### src/rtl/prng_stream_ctrl.sv
// prng_stream_ctrl
//   Initiator-side controller for the prng core. It issues seed updates and
//   word requests to the core, captures each W-bit word, and streams it out
//   as DIGIT-wide chunks (LSB chunk first) over a valid/accept handshake.
//   Bursts are bounded by req_len chunks. A burst may span several PRNG
//   words. Unused chunks of the final word are dropped.
//
// Ports
//   clk, rst_b            clock (rising edge), synchronous active-low reset
//   cfg_seed/_load        reseed value and request pulse (only in IDLE)
//   req_start/req_len     burst request pulse and chunk count (only in IDLE)
//   busy                  high in every state except IDLE
//   prng_seed/mod/start   drive prng in_seed / in_mod / in_ready
//   prng_rng/ready        from prng out_rng / out_ready
//   out_data/valid/last   chunk stream, out_accept is the downstream ready
//   fetch_cnt             PRNG words captured since reset (wraps)
module prng_stream_ctrl #(
  parameter int W     = 96,
  parameter int DIGIT = 32,
  parameter int LEN_W = 16
) (
  input  logic             clk,
  input  logic             rst_b,
  input  logic [W-1:0]     cfg_seed,
  input  logic             cfg_seed_load,
  input  logic             req_start,
  input  logic [LEN_W-1:0] req_len,
  output logic             busy,
  output logic [W-1:0]     prng_seed,
  output logic             prng_mod,
  output logic             prng_start,
  input  logic [W-1:0]     prng_rng,
  input  logic             prng_ready,
  output logic [DIGIT-1:0] out_data,
  output logic             out_valid,
  input  logic             out_accept,
  output logic             out_last,
  output logic [LEN_W-1:0] fetch_cnt
);

  localparam int NCH  = W / DIGIT;
  localparam int DC_W = $clog2(NCH + 1);
  localparam logic [DC_W-1:0]  NCH_V  = DC_W'(NCH);
  localparam logic [DC_W-1:0]  DC_ONE = DC_W'(1);
  localparam logic [LEN_W-1:0] L_ONE  = LEN_W'(1);

  typedef enum logic [2:0] {
    S_IDLE, S_SEED_REQ, S_SEED_WAIT, S_REQ, S_WAIT, S_DRAIN
  } state_t;

  state_t            r_state, w_next;
  logic [W-1:0]      r_buf;
  logic [W-1:0]      r_seed;
  logic [DC_W-1:0]   r_dcnt;
  logic [LEN_W-1:0]  r_rem;
  logic [LEN_W-1:0]  r_fetch;
  logic              r_pend;   // burst latched alongside a reseed

  logic w_burst_ok;
  logic w_xfer;

  assign w_burst_ok = req_start && (req_len != '0);
  assign w_xfer     = (r_state == S_DRAIN) && out_accept;

  // state register
  always_ff @(posedge clk) begin
    if (!rst_b) r_state <= S_IDLE;
    else        r_state <= w_next;
  end

  // next-state logic
  always_comb begin
    w_next = r_state;
    case (r_state)
      S_IDLE: begin
        if (cfg_seed_load)   w_next = S_SEED_REQ;
        else if (w_burst_ok) w_next = S_REQ;
      end
      S_SEED_REQ:  w_next = S_SEED_WAIT;
      S_SEED_WAIT: if (prng_ready) w_next = r_pend ? S_REQ : S_IDLE;
      S_REQ:       w_next = S_WAIT;
      S_WAIT:      if (prng_ready) w_next = S_DRAIN;
      S_DRAIN: begin
        // end of burst wins over end of word: leftover chunks are dropped
        if (w_xfer) begin
          if (r_rem == L_ONE)        w_next = S_IDLE;
          else if (r_dcnt == DC_ONE) w_next = S_REQ;
        end
      end
      default: w_next = S_IDLE;
    endcase
  end

  // state-decoded outputs
  always_comb begin
    busy       = (r_state != S_IDLE);
    prng_start = (r_state == S_SEED_REQ) || (r_state == S_REQ);
    prng_mod   = (r_state == S_SEED_REQ);
    out_valid  = (r_state == S_DRAIN);
    out_last   = (r_state == S_DRAIN) && (r_rem == L_ONE);
  end

  // datapath
  always_ff @(posedge clk) begin
    if (!rst_b) begin
      r_buf   <= '0;
      r_seed  <= '0;
      r_dcnt  <= '0;
      r_rem   <= '0;
      r_fetch <= '0;
      r_pend  <= 1'b0;
    end else begin
      case (r_state)
        S_IDLE: begin
          if (cfg_seed_load) begin
            r_seed <= cfg_seed;
            r_pend <= w_burst_ok;
            if (w_burst_ok) r_rem <= req_len;
          end else if (w_burst_ok) begin
            r_rem <= req_len;
          end
        end
        // the word returned by a seed update is not delivered
        S_SEED_WAIT: if (prng_ready) r_pend <= 1'b0;
        S_WAIT: begin
          if (prng_ready) begin
            r_buf   <= prng_rng;
            r_dcnt  <= NCH_V;
            r_fetch <= r_fetch + L_ONE;
          end
        end
        S_DRAIN: begin
          if (w_xfer) begin
            r_buf  <= r_buf >> DIGIT;
            r_dcnt <= r_dcnt - DC_ONE;
            r_rem  <= r_rem - L_ONE;
          end
        end
        default: ;
      endcase
    end
  end

  assign prng_seed = r_seed;
  assign out_data  = r_buf[DIGIT-1:0];
  assign fetch_cnt = r_fetch;

endmodule
### config.mk
export PLATFORM = ihp-sg13g2
export DESIGN_NAME = prng_stream_ctrl
export DESIGN_NICKNAME = d
export VERILOG_FILES = /design/src/rtl/prng_stream_ctrl.sv
export SDC_FILE = /design/constraint.sdc
export NUM_CORES = 1
export LEC_CHECK = 0
export BUFFER_PORTS_ARGS = -buffer_cell sg13g2_buf_4
export CAP_MARGIN = 40
export CORE_MARGIN = 22
export CORE_UTILIZATION = 35
export DETAILED_ROUTE_END_ITERATION = 16
export SYNTH_ARGS = -nofsm -noshare
export SYNTH_HDL_FRONTEND = slang
export SYNTH_SLANG_ARGS = --single-unit
### constraint.sdc
create_clock -name clk -period 1.45 [get_ports clk]
set_input_delay 0.29 -clock clk [delete_from_list [all_inputs] [get_ports clk]]
set_output_delay 0.29 -clock clk [all_outputs]
set_load 0.01 [all_outputs]
* Yosys cells after proc, flatten, opt, wreduce, memory -nomap -nowiden
Cells that the tools add are included.
** Storage, ports and cells
- Register bits :: 230
- Input port bits :: 214
- Output and inout bits :: 149
** Operators by class
- Add/sub/neg operators :: 3
- Equality and inequality tests :: 14
- Multiplexer cells :: 21
- Reduce and logical (&&, ||, !) cells :: 16
** Operators by type and width (count)
- two-way mux 96 bit :: 2
- one-hot mux 96 bit (2 select lines) :: 1
- two-way mux 16 bit :: 2
- one-hot mux 16 bit (2 select lines) :: 1
- two-way mux 3 bit :: 7
- one-hot mux 3 bit (6 select lines) :: 1
- adder 16 x 1 -> 16 bit, second input constant :: 1
- == test 16 x 1 -> 1 bit, second input constant :: 1
- nonzero test 16 bit :: 1
- subtractor 16 x 1 -> 16 bit, second input constant :: 1
- AND reduction 3 bit :: 3
- != test 2 bit, second input constant :: 4
- == test 3 x 2 -> 1 bit, second input constant :: 2
- == test 3 bit, second input constant :: 2
- two-way mux 2 bit :: 3
- nonzero test 2 bit :: 3
- AND reduction 5 bit :: 1
- one-hot mux 2 bit (2 select lines) :: 1
- AND reduction 2 bit :: 2
- == test 3 x 1 -> 1 bit, second input constant :: 1
- logical AND 1 bit :: 3
- logical NOT 3 bit :: 1
- != test 3 x 1 -> 1 bit, second input constant :: 1
- != test 3 bit, second input constant :: 1
- other kinds (7) :: 8

* Longest topological paths before layout
Gate-level depths: netlist (run 1).
- Depth after elaboration :: 5
- Mapped depth :: 11
- Mapped depth without buffers :: 5

* Worst setup path before layout (run 1)
OpenSTA, ideal clock, no wires.
- Path type :: input to register
- From :: in req_len[11]
- To :: reg r_rem[2]
- Setup time :: 0.126 ns
- Data arrival time :: 1.098 ns
- Data required time :: 1.324 ns
- Setup slack :: 0.226 ns
- Stages on the path :: 7
- Cell sequence :: nor4_1 nand4_1 buf_4 a22oi_1 buf_8 o21ai_1 a21oi_1
** Between the ends
- Word-level cells in the longest chain between the ends :: 4
** RTL lines
- from (decl) :: RTL line 27 : input logic [LEN_W-1:0] req_len,
- nonzero test 16 bit :: RTL line 62 : assign w_burst_ok = req_start && (req_len != '0);
- logical AND 1 bit :: RTL line 62
- != test 2 bit (no source line)
- AND reduction 3 bit (no source line)
- to (signal assigned) :: RTL line 118 : if (w_burst_ok) r_rem <= req_len;
- to (signal assigned) :: RTL line 120 : r_rem <= req_len;
- to (signal assigned) :: RTL line 136 : r_rem <= r_rem - L_ONE;
- to (decl) :: RTL line 55 : logic [LEN_W-1:0] r_rem;
Every way passes these cells.
A chain may end at the register's enable or synchronous reset.

* Worst setup path after layout (run 1)
- From :: reg r_rem[11]
- To :: out out_last
** Between the ends
- Word-level cells in the longest chain between the ends :: 2
** RTL lines
- == test 16 x 1 -> 1 bit :: RTL line 100 : out_last = (r_state == S_DRAIN) && (r_rem == L_ONE);
- logical AND 1 bit :: RTL line 100
- to (decl) :: RTL line 37 : output logic out_last,
Every way passes these cells.

==> results of run 1 <==
[logic make-up after synthesis]
group,Yosys count,synth area share
and+or+nand+nor,594,0.240
muxes,70,0.0599
DFF,230,0.531
xor gates and xnor gates,15,0.0103
buffers and inverters,160,0.0727
other,1,0.000342
AOI/OAI and AO/OA,190,0.0859
[state kept, by name, summed over array words and instances (netlist names)]
signal     count
prng_seed     96
r_buf         96
fetch_cnt     16
r_rem         16
r_state        3
r_dcnt         2
r_pend         1
[critical path: cells and delay by family, from the launching register on]
kind / cells / cell delay, ps
simple gates: 3 / 540
buf+inv: 2 / 200
flops: 1 / 180
[area by class of cell]
type	count	share of cell area
Inverter	13	0.00240
Multi-Input combinational cell	869	0.279
Clock inverter	1	0.000240
Clock buffer	41	0.0551
Timing Repair Buffer	569	0.235
Tie cell	230	0.0553
Sequential cell	230	0.373
[repair_timing]
item,CTS,global route
endpoints found under the setup margin,37,53
pin swaps,4,2
resized for setup,14,7
gates cloned,0,0
setup buffers,8,3
[where the power goes]
group | internal (mW) | switching [mW]
Combinational | 2.08 | 2.24
Clock | 3.66 | 1.95
Sequential | 9.77 | 0.330
[worst max path at each step]
stage | to | cells past startpoint
after CTS | out_last | 5
after detailed placement | r_buf[58]$_SDFFE_PN0P_ | 9
after global routing | out_last | 5
after floorplan | r_rem[2]$_SDFFE_PN0P_ | 7
after global placement | r_rem[11]$_SDFFE_PN0P_ | 7
final | out_last | 5
[synth_stat cells (2+ instances only)]
master / instances
dfrbpq_1: 230
nand2_1: 123
nor2_1: 123
a21oi_1: 120
buf_1: 103
nand3_1: 103
nor2b_1: 98
nor3_1: 76
mux2_1: 70
a22oi_1: 34
o21ai_1: 28
and2_1: 19
buf_2: 17
buf_8: 16
nor4_1: 15
inv_1: 12
nand4_1: 12
buf_4: 10
xnor2_1: 8
xor2_1: 7
a221oi_1: 5
nand2b_1: 4
a21o_1: 3
and3_1: 3
nand3b_1: 3
nor3_2: 3
or2_1: 3
and4_1: 2
or4_1: 2
[layer usage]
metal	vias up	global-route usage	wire (um)
Metal1	5611	-	-
Metal2	4749	0.212	30000
Metal3	148	0.130	23400
Metal4	0	0.000153	975
Metal5	-	0	0
==> run_results.csv, run 1 <==
group,metric,value,unit
clocking,numCtsBuffers,38,
status,violations,"setup timing",
clocking,cts.sinks,230,
yosys,synthDistinctLibCells,37,
timing,timing.hold.ws,170,ps
power,power_density,663,mW/mm2
yosys,synth-seq-cells,230,
yosys,synth_area_leaders,"dfrbpq_1 53%, mux2_1 6.0%, a21oi_1 5.1%",
place,place_ws,-326,ps
timing,setup_viol,1,
worst_setup_path,startpoint,"r_rem[11]$_SDFFE_PN0P_",
worst_setup_path,crit_slowest_cell,"or4_1",
layout,final_cell_mix,"371 x buf_4, 230 x tiehi, 226 x dfrbpq_1, 147 x buf_1",
power,power.total,20.0,mW
global_route,grt_pass1_wl,81.3,mm
worst_setup_path,start_kind,"register",
floorplanning,die_area,0.0842,mm2
timing,slew-limit-headroom,0.898,
clocking,worstSkewPairLatency,290,ps
layout,area_growth_syn_to_layout,42.4,%
worst_setup_path,reg2reg_from,"r_rem[4]$_SDFFE_PN0P_",
place,dp_hpwl,45.3,mm
clocking,h-tree-depth,3,
layout,nets,2165,
worst_setup_path,r2r_end,"r_rem[13]$_SDFFE_PN0P_",
worst_setup_path,worstRegToRegCells,7,
worst_setup_path,crit_chain,"or4_1, or4_1, nor4_2, buf_2, buf_8",
worst_setup_path,worst_ep_arrival_time,1210,ps
routing,drc,0,
layout,fin_util,0.508,
yosys,synth-main-ff-cell,"dfrbpq_1",
clocking,cts_max_path_buffers,3,
routing,drtIter0Drc,580,
layout,instances_no_fill,1953,
clocking,postCtsHoldBufs,0,
layout,drive_gt1_frac,0.245,
worst_setup_path,cpMostUsedCell,"or4_1",
routing,wl_per_cell,27.8,um
worst_setup_path,crit_required,1160,ps
yosys,syn_area,0.0212,mm2
floorplanning,num_io_pins,363,
global_route,grt_use_total,0.0835,
worst_setup_path,critPathMaxStageDelay,250,ps
layout,diodes,0,
run,maxCapViolations,0,
yosys,yosys.area.top_type,"dfrbpq_1",
worst_setup_path,criticalPathCategory,"register to output port",
routing,wl,54.4,mm
hold_path,hold_class,"input pin to register",
layout,layout_commonest_cell,"buf_4",
global_route,overflow,0,
timing,hold_violations,0,
routing,vias_per_cell,5.38,
clocking,cts_tree,"done",
worst_setup_path,cp_max_fo,2,
place,place_congestion,0.574,
global_route,grt_pass1_vias,11300,
timing,rsz0062_at_grt,"true",
hold_path,min_from,"cfg_seed[91]",
place,postPlaceCellArea,0.0284,mm2
timing,fin_ws,-48.0,ps
floorplanning,core-area,0.0595,mm2
status,outcome,"finished with violations",
power,leakage,2050,nW
timing,timing.fmax,668,MHz
hold_path,holdPathEnd,"prng_seed[91]$_SDFFE_PN0P_",
floorplanning,initial_utilization,0.357,
yosys,ys_warn_count,1,
place,dpl.cell_count,1901,
yosys,postSynthAreaPerCell,16.8,um2
layout,multi_input_area,0.00841,mm2
timing,skew,6.53,ps
floorplanning,die_w,290,um
timing,finalMaxSlewViolations,0,
hold_path,holdPathStages,3,
yosys,synth_top_area_share,0.531,
power,vdd_ir_drop_max,20.4,mV
clocking,clkTransAtPathRegs,30,ps
place,io_buffers,362,
yosys,yosysSeqAreaShare,0.531,
layout,final_cell_area,0.0302,mm2
floorplanning,tap_cells,0,
worst_setup_path,timing.reg2reg.setup_slack,90,ps
timing,final.period_utilization,1.03,
timing,drv_fanout,0,
routing,drtPass1Iterations,4,
worst_setup_path,endpoint_kind,"output port",
yosys,syn_inst,1260,
floorplanning,die_h,290,um
timing,worst_pin_slew,256,ps
global_route,grt_max_degree,9,
clocking,root_buffer,"buf_8",
timing,setup_tns,-48.0,ps
timing,finalCriticalPeriod,1500,ps
floorplanning,rows,64,
global_route,antenna_found_initial,0,
layout,ff_latch_area,0.0113,mm2
routing,ant_nets,0,
layout,fillers,3365,
routing,vias,10500,
No activity file was read; power rests on OpenSTA's default activity.
==> inputs of run 2 (changes only) <==
- CORE_MARGIN: 22 -> not set
==> run 2 against run 1 <==
The run still ends with setup timing unresolved. Fmax is 1.6% higher. Register-to-register slack worse by 20 ps. Cell area is 0.26% lower. Critical path depth stayed put. Critical path type unchanged. Largest power group unchanged.
==> run_results.csv, run 2 (synthesis gave the netlist of run 1 again) <==
group,metric,value,unit
clocking,cts_tree,"done",
place,place_congestion,0.558,
floorplanning,die_h,281,um
global_route,grt_max_degree,9,
floorplanning,die_area,0.0791,mm2
timing,setup_viol,1,
routing,ant_nets,0,
place,dpl.cell_count,1897,
timing,skew,7.49,ps
layout,final_cell_mix,"367 x buf_4, 230 x tiehi, 227 x dfrbpq_1, 157 x buf_1",
layout,diodes,0,
layout,area_growth_syn_to_layout,42.0,%
layout,nets,2161,
worst_setup_path,cp_max_fo,2,
worst_setup_path,worst_ep_arrival_time,1180,ps
routing,vias_per_cell,5.39,
hold_path,hold_class,"input pin to register",
timing,hold_violations,0,
global_route,antenna_found_initial,0,
clocking,postCtsHoldBufs,0,
status,violations,"setup timing",
global_route,grt_pass1_vias,11100,
routing,wl_per_cell,27.2,um
run,maxCapViolations,0,
layout,instances_no_fill,1949,
floorplanning,die_w,281,um
layout,layout_commonest_cell,"buf_4",
routing,drtIter0Drc,486,
power,vdd_ir_drop_max,9.24,mV
power,power_density,662,mW/mm2
floorplanning,core-area,0.0595,mm2
worst_setup_path,start_kind,"register",
worst_setup_path,endpoint_kind,"output port",
global_route,overflow,0,
routing,drtPass1Iterations,5,
clocking,numCtsBuffers,38,
clocking,clkTransAtPathRegs,30,ps
clocking,cts.sinks,230,
timing,final.period_utilization,1.02,
timing,slew-limit-headroom,0.889,
timing,worst_pin_slew,278,ps
power,leakage,2050,nW
timing,finalCriticalPeriod,1470,ps
floorplanning,rows,64,
timing,timing.fmax,678,MHz
timing,timing.hold.ws,174,ps
routing,drc,0,
floorplanning,initial_utilization,0.357,
timing,rsz0062_at_grt,"true",
worst_setup_path,crit_required,1160,ps
place,dp_hpwl,44.0,mm
clocking,cts_max_path_buffers,3,
routing,wl,53.0,mm
floorplanning,tap_cells,0,
timing,fin_ws,-24.4,ps
timing,setup_tns,-24.4,ps
clocking,h-tree-depth,3,
timing,finalMaxSlewViolations,0,
clocking,root_buffer,"buf_8",
floorplanning,num_io_pins,363,
global_route,grt_use_total,0.0869,
timing,drv_fanout,0,
worst_setup_path,criticalPathCategory,"register to output port",
routing,vias,10500,
status,outcome,"finished with violations",
global_route,grt_pass1_wl,80.2,mm
place,io_buffers,362,
layout,drive_gt1_frac,0.238,
clocking,worstSkewPairLatency,290,ps
## run 2: cell types whose count changed in the layout (fill, tap and decap cells not counted), sizes merged
cell	previous run	this run
buf	610	606
## run 2: repair_timing
item,CTS,global route
endpoints found under the hold margin,0,0
setup buffers,6,4
pin swaps,4,1
endpoints found under the setup margin,3,24
resized for setup,9,4
## run 2: final cells by class
class	count	area [um2]
Fill cell	3385	29300
Sequential cell	230	11300
Multi-Input combinational cell	869	8420
Timing Repair Buffer	565	7010
Tie cell	230	1670
Clock buffer	41	1660
Inverter	13	76.2
Clock inverter	1	7.26
## run 2: worst paths after layout
kind	endpoint	from	slack (ps)	cells after the start
setup / recovery	out_last	r_rem[10]$_SDFFE_PN0P_	-20	5
hold / removal	prng_seed[62]$_SDFFE_PN0P_	cfg_seed[62]	170	3
setup reg to reg	r_rem[11]$_SDFFE_PN0P_	r_rem[3]$_SDFFE_PN0P_	70	6
hold reg to reg	prng_seed[60]$_SDFFE_PN0P_	prng_seed[60]$_SDFFE_PN0P_	300	2
## run 2: power by group
part           switching, mW  total, mW  internal (mW)
clock                   1.92       5.58           3.66
combinational           2.21       4.26           2.05
sequential             0.339       10.1           9.77
## run 2: per-layer routing
metal / vias up / routed length, um / track usage
Metal1: 5613 / - / -
Metal5: - / 0 / 0
Metal2: 4742 / 29700 / 0.223
Metal4: 2 / 1050 / 0.00238
Metal3: 144 / 22200 / 0.132
## run 2: worst max-delay path, stage by stage, from the launching register on
cell	delay [ps]
dfrbpq_1	170
or4_1	240
or4_1	200
nor4_2	90
buf_2	120
buf_8	80
## run 2: through the flow
| stage | cell area, um2 | worst slack (ps) | power, mW | util |
|---|---|---|---|---|
| 3_5_place_dp | 28300 | -26.0 | 14.4 | 0.476 |
| 2_1_floorplan | 22900 | 226 | 12.5 | - |
| 6_report | 30100 | -24.4 | 19.9 | 0.507 |
| 4_1_cts | 30100 | -44.6 | 20.0 | 0.506 |
| 5_1_grt | 30100 | -125 | 20.8 | 0.507 |
| 3_3_place_gp | 28300 | -20.0 | 14.3 | 0.476 |
==> inputs of run 3 (changes only) <==
- CORE_MARGIN: not set -> 20
==> run 3 against run 2 <==
The run still ends with setup timing unresolved. Combinational power grew 0.9%. Flip-flop and latch count is the same. Cell area shrank 0.17%. Via count shrank 1.9%. Non-clock buffer count shrank 17. Worst hold slack lost 3.7 ps. Global-route usage shrank 0.37 points. Power grew 0.32%. Sequential power is essentially flat. Setup slack lost 23 ps. Register-to-register slack is essentially flat. Clock skew grew 2.7 ps. Critical path type unchanged. Largest cell class unchanged.
==> run_results.csv, run 3 (synthesis gave the netlist of run 1 again) <==
group,metric,value,unit
status,outcome,"finished with violations",
status,violations,"setup timing",
worst_setup_path,criticalPathCategory,"register to output port",
worst_setup_path,crit_required,1160,ps
clocking,cts.sinks,230,
worst_setup_path,cpMostUsedCell,"nor4_2",
routing,drc,0,
global_route,antenna_found_initial,0,
timing,slew-limit-headroom,0.897,
hold_path,holdPathStages,3,
floorplanning,die_area,0.0819,mm2
routing,drtPass1Iterations,4,
clocking,cts_max_path_buffers,3,
global_route,grt_pass1_wl,78.7,mm
clocking,cts_tree,"done",
layout,diodes,0,
worst_setup_path,reg2reg_from,"r_rem[3]$_SDFFE_PN0P_",
layout,fillers,3422,
timing,fin_ws,-47.5,ps
layout,area_growth_syn_to_layout,41.7,%
place,io_buffers,362,
routing,drtIter0Drc,456,
global_route,metal3_usage,0.126,
worst_setup_path,worst_ep_arrival_time,1210,ps
timing,finalCriticalPeriod,1500,ps
clocking,h-tree-depth,3,
floorplanning,core-area,0.0595,mm2
routing,wl_per_cell,27.5,um
power,power_density,665,mW/mm2
worst_setup_path,crit_slowest_cell,"dfrbpq_1",
hold_path,holdPathEnd,"prng_seed[80]$_SDFFE_PN0P_",
global_route,overflow,0,
worst_setup_path,r2r_end,"r_rem[11]$_SDFFE_PN0P_",
power,vdd_ir_drop_max,9.91,mV
run,maxCapViolations,0,
global_route,grt_use_total,0.0832,
floorplanning,rows,64,
worst_setup_path,critPathMaxStageDelay,220,ps
floorplanning,die_h,286,um
timing,worst_pin_slew,258,ps
timing,finalMaxSlewViolations,0,
layout,final_cell_mix,"371 x buf_4, 230 x tiehi, 227 x dfrbpq_1, 138 x buf_1",
hold_path,min_from,"cfg_seed[80]",
power,leakage,2040,nW
timing,final.period_utilization,1.03,
routing,wl,53.2,mm
place,place_congestion,0.537,
global_route,grt-busiest-layer,"Metal2",
layout,fin_util,0.506,
place,place_ws,21.0,ps
global_route,grt.metal2_usage,0.215,
worst_setup_path,worstRegToRegCells,6,
worst_setup_path,endpoint_kind,"output port",
timing,drv_fanout,0,
routing,vias_per_cell,5.33,
worst_setup_path,crit_family,"simple AND/OR/NAND/NOR gates",
clocking,numCtsBuffers,38,
routing,vias,10300,
place,dp_hpwl,44.2,mm
worst_setup_path,crit_chain,"nor4_2, nand2_1, nor4_2, buf_4",
timing,timing.fmax,668,MHz
worst_setup_path,timing.reg2reg.setup_slack,80,ps
global_route,grt_pass1_vias,10900,
floorplanning,initial_utilization,0.357,
clocking,postCtsHoldBufs,0,
layout,nets,2144,
clocking,clkTransAtPathRegs,20,ps
worst_setup_path,critPathBufInv,1,
global_route,grt_max_degree,9,
timing,setup_viol,1,
global_route,grtUsagemetal4,0.000897,
layout,drive_gt1_frac,0.241,
clocking,root_buffer,"buf_8",
power,power.total,20.0,mW
hold_path,hold_class,"input pin to register",
floorplanning,tap_cells,0,
timing,hold_violations,0,
floorplanning,num_io_pins,363,
timing,skew,10.2,ps
floorplanning,die_w,286,um
clocking,worstSkewPairLatency,290,ps
timing,rsz0062_at_grt,"true",
worst_setup_path,start_kind,"register",
worst_setup_path,cp_max_fo,5,
layout,layout_commonest_cell,"buf_4",
routing,ant_nets,0,
## run 3: cell count changes in the layout (fill, tap and decap cells not counted)
cell,before,now
buf_2,29,25
buf_16,32,33
inv_2,1,2
buf_8,21,22
inv_4,1,0
buf_1,157,138
buf_4,367,371
## run 3: worst register-to-register path, stage delays in order (launching register included)
cell      delay [ps]
dfrbpq_1         220
nor4_2           220
buf_1            200
nand3_1          180
or4_2            250
o21ai_1           70
a221oi_1         100
## run 3: how the worst max path moves through the flow
stage	slack, ps	end	cells past startpoint	start
6_report	-50	out_last	4	r_rem[3]$_SDFFE_PN0P_
5_1_grt	-140	out_last	4	r_rem[10]$_SDFFE_PN0P_
4_1_cts	-110	out_last	4	r_rem[10]$_SDFFE_PN0P_
3_5_place_dp	20	r_rem[11]$_SDFFE_PN0P_	6	r_rem[3]$_SDFFE_PN0P_
3_3_place_gp	-0.6	r_rem[11]$_SDFFE_PN0P_	6	r_rem[3]$_SDFFE_PN0P_
2_1_floorplan	230	r_rem[2]$_SDFFE_PN0P_	7	req_len[11]
## run 3: area by class of cell
| cell class | count | area (um2) | share of cell area |
|---|---|---|---|
| timing repair buffer | 548 | 6970 | 0.232 |
| clock inverter | 1 | 7.26 | 0.000241 |
| tie | 230 | 1670 | 0.0555 |
| sequential | 230 | 11300 | 0.375 |
| inverter | 13 | 72.6 | 0.00241 |
| multi-input combinational | 869 | 8420 | 0.280 |
| clock buffer | 41 | 1660 | 0.0553 |
## run 3: metal layers
metal	up-vias	wire length, um
Metal5	-	0
Metal4	0	898
Metal3	133	22300
Metal2	4610	29900
Metal1	5558	-
## run 3: report_power, final
group	internal, mW	total (mW)	switching (mW)
Combinational	2.10	4.30	2.20
Sequential	9.77	10.1	0.346
Clock	3.66	5.59	1.93
## run 3: per-stage QoR
step / instance area [um2] / hold WS (ps) / TNS (ps) / cells
floorplan: 22900 / 270 / 0 / 1489
global placement: 28300 / 283 / -0.581 / 1885
detailed placement: 28300 / 291 / 0 / 1886
CTS: 30000 / 138 / -109 / 1932
global route: 30100 / 126 / -188 / 1932
finish: 30100 / 170 / -47.5 / 1932
## run 3: repair_timing
| action | 4_1_cts | 5_1_grt |
|---|---|---|
| hold endpoints to repair | 0 | 0 |
| pin swaps | 4 | 1 |
| setup endpoints to repair | 2 | 33 |
| resized for setup | 3 | 7 |
| setup buffers | 4 | 0 |
